`src/rtl/seq_mag_comparator.sv`:
```
// Sequential magnitude comparator: compares two WIDTH-bit operands MSB-first,
// DIGIT bits per clock, stopping at the first differing digit. Supports
// unsigned or two's-complement ordering behind a start/busy/done handshake.
module seq_mag_comparator #(
  parameter int WIDTH = 4,
  parameter int DIGIT = 1,
  parameter int CNTW  = 4
) (
  input  logic             clock,
  input  logic             reset,
  input  logic             start,
  input  logic             signed_mode,
  input  logic [WIDTH-1:0] A,
  input  logic [WIDTH-1:0] B,
  output logic             busy,
  output logic             done,
  output logic             A_GT_B,
  output logic             A_LT_B,
  output logic             A_EQ_B,
  output logic [CNTW-1:0]  DIG_CNT
);

  localparam int              NUM_DIGITS   = WIDTH / DIGIT;
  localparam logic [CNTW-1:0] NUM_DIGITS_C = CNTW'(NUM_DIGITS);
  localparam logic [CNTW-1:0] LAST_IDX_C   = CNTW'(NUM_DIGITS - 1);
  localparam logic [CNTW-1:0] ONE_C        = CNTW'(1'b1);
  localparam logic [WIDTH-1:0] MSB_MASK_C  = WIDTH'(1'b1) << (WIDTH - 1);

  // Operands must split into whole digits; flag a bad instance when elaborated.
  if ((WIDTH % DIGIT) != 0) begin : g_bad_param
    $error("seq_mag_comparator: WIDTH (%0d) is not a multiple of DIGIT (%0d)", WIDTH, DIGIT);
  end

  typedef enum logic [0:0] {
    IDLE    = 1'b0,
    COMPARE = 1'b1
  } state_t;

  state_t            state_r, state_s;
  // Operands are shifted left one digit per step, so the digit under test is
  // always the top DIGIT bits; idx_r tracks which digit that is.
  logic [WIDTH-1:0]  a_r, a_s;
  logic [WIDTH-1:0]  b_r, b_s;
  logic [CNTW-1:0]   idx_r, idx_s;
  logic              busy_r, busy_s;
  logic              done_r, done_s;
  logic              gt_r, gt_s;
  logic              lt_r, lt_s;
  logic              eq_r, eq_s;
  logic [CNTW-1:0]   cnt_r, cnt_s;
  logic [DIGIT-1:0]  a_dig_s;
  logic [DIGIT-1:0]  b_dig_s;
  logic [WIDTH-1:0]  flip_s;

  // Next-state, datapath and output decode for the IDLE/COMPARE controller.
  always_comb begin
    state_s = state_r;
    a_s     = a_r;
    b_s     = b_r;
    idx_s   = idx_r;
    done_s  = 1'b0;
    gt_s    = gt_r;
    lt_s    = lt_r;
    eq_s    = eq_r;
    cnt_s   = cnt_r;
    a_dig_s = a_r[WIDTH-1 -: DIGIT];
    b_dig_s = b_r[WIDTH-1 -: DIGIT];
    // Flipping the sign bit maps two's-complement order onto unsigned order.
    flip_s  = signed_mode ? MSB_MASK_C : {WIDTH{1'b0}};

    case (state_r)
      IDLE: begin
        if (start) begin
          a_s     = A ^ flip_s;
          b_s     = B ^ flip_s;
          idx_s   = LAST_IDX_C;
          gt_s    = 1'b0;
          lt_s    = 1'b0;
          eq_s    = 1'b0;
          cnt_s   = {CNTW{1'b0}};
          state_s = COMPARE;
        end else begin
          state_s = IDLE;
        end
      end
      COMPARE: begin
        if (a_dig_s > b_dig_s) begin
          gt_s    = 1'b1;
          cnt_s   = NUM_DIGITS_C - idx_r;
          done_s  = 1'b1;
          state_s = IDLE;
        end else if (a_dig_s < b_dig_s) begin
          lt_s    = 1'b1;
          cnt_s   = NUM_DIGITS_C - idx_r;
          done_s  = 1'b1;
          state_s = IDLE;
        end else if (idx_r == {CNTW{1'b0}}) begin
          eq_s    = 1'b1;
          cnt_s   = NUM_DIGITS_C;
          done_s  = 1'b1;
          state_s = IDLE;
        end else begin
          a_s     = a_r << DIGIT;
          b_s     = b_r << DIGIT;
          idx_s   = idx_r - ONE_C;
          state_s = COMPARE;
        end
      end
      default: begin
        state_s = IDLE;
      end
    endcase

    busy_s = (state_s == COMPARE);
  end

  // State, operand and registered-output update with asynchronous clear.
  always_ff @(posedge clock or negedge reset) begin
    if (!reset) begin
      state_r <= IDLE;
      a_r     <= {WIDTH{1'b0}};
      b_r     <= {WIDTH{1'b0}};
      idx_r   <= {CNTW{1'b0}};
      busy_r  <= 1'b0;
      done_r  <= 1'b0;
      gt_r    <= 1'b0;
      lt_r    <= 1'b0;
      eq_r    <= 1'b0;
      cnt_r   <= {CNTW{1'b0}};
    end else begin
      state_r <= state_s;
      a_r     <= a_s;
      b_r     <= b_s;
      idx_r   <= idx_s;
      busy_r  <= busy_s;
      done_r  <= done_s;
      gt_r    <= gt_s;
      lt_r    <= lt_s;
      eq_r    <= eq_s;
      cnt_r   <= cnt_s;
    end
  end

  assign busy    = busy_r;
  assign done    = done_r;
  assign A_GT_B  = gt_r;
  assign A_LT_B  = lt_r;
  assign A_EQ_B  = eq_r;
  assign DIG_CNT = cnt_r;

endmodule

```
`config.mk`:
```
export PLATFORM = ihp-sg13g2
export DESIGN_NAME = seq_mag_comparator
export DESIGN_NICKNAME = d
export VERILOG_FILES = /design/src/rtl/seq_mag_comparator.sv
export SDC_FILE = /design/constraint.sdc
export NUM_CORES = 1
export LEC_CHECK = 0
export BUFFER_PORTS_ARGS = -buffer_cell sg13g2_buf_2
export CORE_AREA = 20 20 83 86
export CTS_CLUSTER_DIAMETER = 150
export DETAILED_ROUTE_END_ITERATION = 8
export DIE_AREA = 0 0 103 106
export GPL_TIMING_DRIVEN = 0
export PLACE_DENSITY = 0.74
export SLEW_MARGIN = 20
export SYNTH_ARGS = -nofsm -noshare
export SYNTH_HDL_FRONTEND = slang
export SYNTH_SLANG_ARGS = --single-unit
export TNS_END_PERCENT = 5
```
`constraint.sdc`:
```
create_clock -name clock -period 2.6 [get_ports clock]
set_input_delay 0.26 -clock clock [delete_from_list [all_inputs] [get_ports clock]]
set_output_delay 0.26 -clock clock [all_outputs]
set_load 0.05 [all_outputs]
```
; Yosys cells after proc, flatten, opt, wreduce, memory -nomap -nowiden
; Cells that the tools add are included.
[op_classes]
n_addsub = 2
n_mul = 0
n_div = 0
n_lt_le_gt_ge = 2
n_eq_ne = 8
shift = 0
mux = 40
bitwise_logic = 3
reduce_logical = 6
[op_table]
columns = cell, count
row1 = two-way mux 4 bit, 17
row2 = one-hot mux 4 bit (2 select lines), 4
row3 = two-way mux 1 bit, 15
row4 = "inequality test 2 bit, second input constant", 4
row5 = one-hot mux 1 bit (2 select lines), 4
row6 = AND reduction 4 bit, 2
row7 = XOR 4 bit, 2
row8 = "inequality test 2 x 1 -> 1 bit, second input constant", 3
row9 = logical NOT 4 bit, 1
row10 = "inequality test 4 x 1 -> 1 bit, second input constant", 1
row11 = AND reduction 2 bit, 2
row12 = "subtractor 3 x 4 -> 4 bit, first input constant", 1
row13 = "subtractor 4 x 1 -> 4 bit, second input constant", 1
row14 = AND reduction 3 bit, 1
row15 = > comparator 1 bit, 1
row16 = less-than comparator 1 bit, 1
row17 = NOT 1 bit, 1
[word_totals]
reg_bits = 21
latch_bits = 0
ram_bits = 0
rom_bits = 0
in_bits = 12
output_inout_bits = 9
elab_cells = 70
mem_count = 0

; Longest topological paths before layout
[depth]
word_depth = 5
depth_mapped = 7
depth_no_buf = 4

; Least setup slack after synthesis
; Ideal clock, no wire load.
[synth_path]
path_type = register to register
startpoint = reg busy (netlist name)
endpoint = reg a_r[1]
arrival_time_ps = 1074
required_ps = 2478
setup_slack_ps = 1404
path_stages_with_launch = 8
n_path_buf = 3
cell_sequence = dfrbpq_1 > buf_8 > nor2b_2 > nand3_1 > buf_4 > o21ai_1 > buf_4 > mux2_1
[synth_rtl]
columns = element, line_no
row1 = "end signal, assigned", 121  ; a_r <= {WIDTH{1'b0}};
row2 = "end signal, assigned", 132  ; a_r <= a_s;
row3 = "end, declared", 42  ; logic [WIDTH-1:0] a_r, a_s;

; Final worst setup path
[layout_path]
startpoint = reg idx_r[0]
endpoint = reg b_r[2]
[layout_via]
elab_chain_len = 3
[layout_lines]
columns = element, line_no
row1 = "start, declared", 44  ; logic [CNTW-1:0] idx_r, idx_s;
row2 = "start signal, assigned", 123  ; idx_r <= {CNTW{1'b0}};
row3 = "start signal, assigned", 134  ; idx_r <= idx_s;
row4 = logical NOT 4 bit, 97  ; end else if (idx_r == {CNTW{1'b0}}) begin
row5 = inequality test 2 bit (no source line), -
row6 = AND reduction 4 bit (no source line), -
row7 = "end signal, assigned", 122  ; b_r <= {WIDTH{1'b0}};
row8 = "end signal, assigned", 133  ; b_r <= b_s;
row9 = "end, declared", 43  ; logic [WIDTH-1:0] b_r, b_s;
; No other way between the ends.
; A chain may end at the register's enable or synchronous reset.

==> metrics.md <==
| Metric | Value |
|---|---|
| Clock Root Buffer | buf_2 |
| Worst slew margin | 0.911 |
| Vias in the first global route | slightly below 900 |
| CP Launch Type | flop |
| H-tree levels | 2 |
| Largest net degree at the start of global routing | 9 |
| Total global-route track usage | 0.0480 |
| CTS tree | done |
| Setup TNS | 0 ps |
| First-pass GRT wire length | ~5.5 mm |
| Final #Nets | approximately 150 |
| Post-synthesis cell type count | 23 |
| Sequential area share after synthesis | 0.527 |
| Slew Limit Fails | 0 |
| Post-DP HPWL | between 2 and 3 mm |
| Min-delay src | start |
| P per Cell Area | ~560 nW/um^2 |
| Tcrit/Tclk final | 0.481 |
| Crit-path max cell delay | approximately 200 ps |
| Worst VDD drop | between 4 and 5 mV |
| CP Capture Type | flop |
| Port bufs | 20 |
| Number of max-cap violations | 0 |
| Post-CTS Hold Buffers | 0 |
| Initial antenna violation count | 0 |
| Post-cts sizing count | 0 |
| Max Fanout on Critical Path | 8 |
| Reg-to-reg setup timing slack | 1350 ps |
| Max Freq | ~800 MHz |
| Tap cells | 0 |
| Layout cell share with drive strength beyond 1 | 0.229 |
| Max-fanout violation count | 0 |
| ANT nets after route | 0 |
| Reg2reg end | b_r[2] |
| Bufs on Longest Clock Path | 2 |
| WL Metal2 | approximately 1.8 mm |
| Initial Utilization | 0.517 |
| Average cell area after synthesis | around 18 sq um |
| Remaining DRCs | 0 |
| Unrepaired setup endpoints after global routing | false |
| Clk sink count | 21 |
| DR vias/cell | ~6.2 |
| Top Ports | 21 |
| Worst hold path type | primary input to flop |
| Post-DP Area | around 2200 sq um |
| # fillers | slightly above 200 |
| Post-synthesis cell area | 1950 sq um |
| Crit Reg-Reg Startpoint | idx_r[0] |
| CP Depth | 8 |
| Routed vias | 873 |
| Final Setup Violations | 0 |
| Die Footprint | ~11000 sq um |
| Post-synthesis net count | 119 |
| Routability cong. | approximately 0.52 |
| Yosys warning count | 1 |
| Die Width | between 100 and 150 um |
| P&R area growth vs syn | 14.3% |
| Status | finished, final reports clean |
| Site row count | 16 |
| Cell count after synthesis | 107 |
| First-pass DRT Iterations | 4 |
| CP max stage cell | dfrbpq_1 |
| Hold path endpoint | idx_r[3] |
| Finished layout cell area | around 2200 sq um |
| Most common cell after layout, fill and taps aside | buf_2 |
| Crit path from | idx_r[0] |
| Clk pin slew, worst setup/hold paths | approximately 70 ps |
| CP top delay family | buffers and inverters |
| Clock skew | 12.1 ps |
| Worst path most repeated cell | buf_4 |
| Drt wl/cell | 24.6 um |
| Period minus WS final | 1250 ps |
| Worst-path cell chain | buf_8 > nor2_2 > nand3_1 > buf_4 > buf_1 > o21ai_1 > buf_4 > mux2_1 |
| Die Height | between 100 and 150 um |
| Routed WL | 3.45 mm |
| Dominant cell type by area after synthesis | dfrbpq_1 |
| CTS Buf Count | 5 |
| Slew @ Worst Pin | 224 ps |
| WL Metal3 | roughly 1.6 mm |
| Metal4 WL | between 100 and 150 um |
| N_diodes | 0 |
| Fin. Hold Viols | 0 |
| Initial DRC Count | 50 |
| Core area | about 3800 sq um |
| Most frequent cells in the layout | buf_2 (25), dfrbpq_1 (21), o21ai_1 (13) |
| Worst Path Required | 2680 ps |
| Worst-case reg-to-reg path depth | 8 |
| GRT overflow | 0 |
| Pleak | around 110 nW |
| Classification of the worst setup path | flop to flop |
| Top cell type's share of synthesized area | 0.527 |
| Worst-Skew Late Latency | around 200 ps |
| Worst path bufs/invs | 4 |
| Setup Buffers After CTS | 0 |
| Critical Path AT | around 1300 ps |
| Top cells by area, synth | dfrbpq_1 (53%), mux2_1 (7.4%), o21ai_1 (6.0%) |
| Synthesis-stage register bit count | 21 |
| Worst Hold Depth | 2 |
## power breakdown
group,switching (mW),total (mW),internal (mW)
logic,0.273,0.489,0.216
registers,0.0504,0.653,0.602
clock network,0.0727,0.115,0.0420
## cells by family after synthesis
family / after synthesis / synth area share
mux: 8 / 0.0744
flops: 21 / 0.527
buf+inv: 12 / 0.0623
compound gates: 25 / 0.128
simple gates: 34 / 0.155
xor+xnor: 7 / 0.0521
## cell type report
| cell class | instances | area, sq um | area share |
|---|---|---|---|
| clock inverter | 3 | 16.3 | 0.00732 |
| sequential | 21 | 1030 | 0.461 |
| clock buffer | 5 | 45.4 | 0.0203 |
| buffer | 5 | 83.5 | 0.0374 |
| multi-input combinational | 74 | 800 | 0.359 |
| inverter | 7 | 38.1 | 0.0171 |
| timing repair buffer | 25 | 218 | 0.0976 |
## worst max path at each step
stage / to / slack, ps
CTS: b_r[2] / 1360
global placement: a_r[1] / 1510
finish: b_r[2] / 1350
floorplan: a_r[1] / 1400
detailed placement: a_r[2] / 1390
global route: b_r[2] / 1310
## stage by stage
step / utilization / hold slack (ps) / power, mW / instances / setup slack [ps]
CTS: 0.591 / 273 / 1.26 / 140 / 1360
finish: 0.591 / 274 / 1.26 / 140 / 1350
floorplan: - / 281 / 1.04 / 107 / 1400
detailed placement: 0.575 / 283 / 1.15 / 132 / 1390
global placement: 0.565 / 277 / 1.13 / 127 / 1510
global route: 0.591 / 260 / 1.33 / 140 / 1310
## flip-flops by register name (all words and copies together) (netlist names)
register,flops
done,1
a_r,4
idx_r,4
A_LT_B,1
A_GT_B,1
DIG_CNT,4
busy,1
b_r,4
A_EQ_B,1
## cells in the mapped netlist
| master | count |
|---|---|
| xnor2_1 | 4 |
| a22oi_1 | 3 |
| buf_8 | 2 |
| a21o_1 | 2 |
| nor2b_1 | 1 |
| buf_4 | 2 |
| nand4_1 | 4 |
| nand2_1 | 6 |
| a221oi_1 | 2 |
| nor2_1 | 7 |
| nor3_1 | 1 |
| buf_1 | 1 |
| nand3_1 | 8 |
| mux2_1 | 8 |
| and3_1 | 1 |
| dfrbpq_1 | 21 |
| nor2_2 | 2 |
| nor2b_2 | 1 |
| xor2_1 | 3 |
| and2_1 | 3 |
| o21ai_1 | 13 |
| inv_1 | 7 |
| a21oi_1 | 5 |
## routing by layer
metal   global-route usage  vias up  share of wire
Metal1                   -      458              -
Metal2               0.125      398           0.52
Metal3              0.0747       17           0.45
Metal4                   0        0          0.030
Metal5                   0        -              0
No activity file was read; power rests on OpenSTA's default activity.
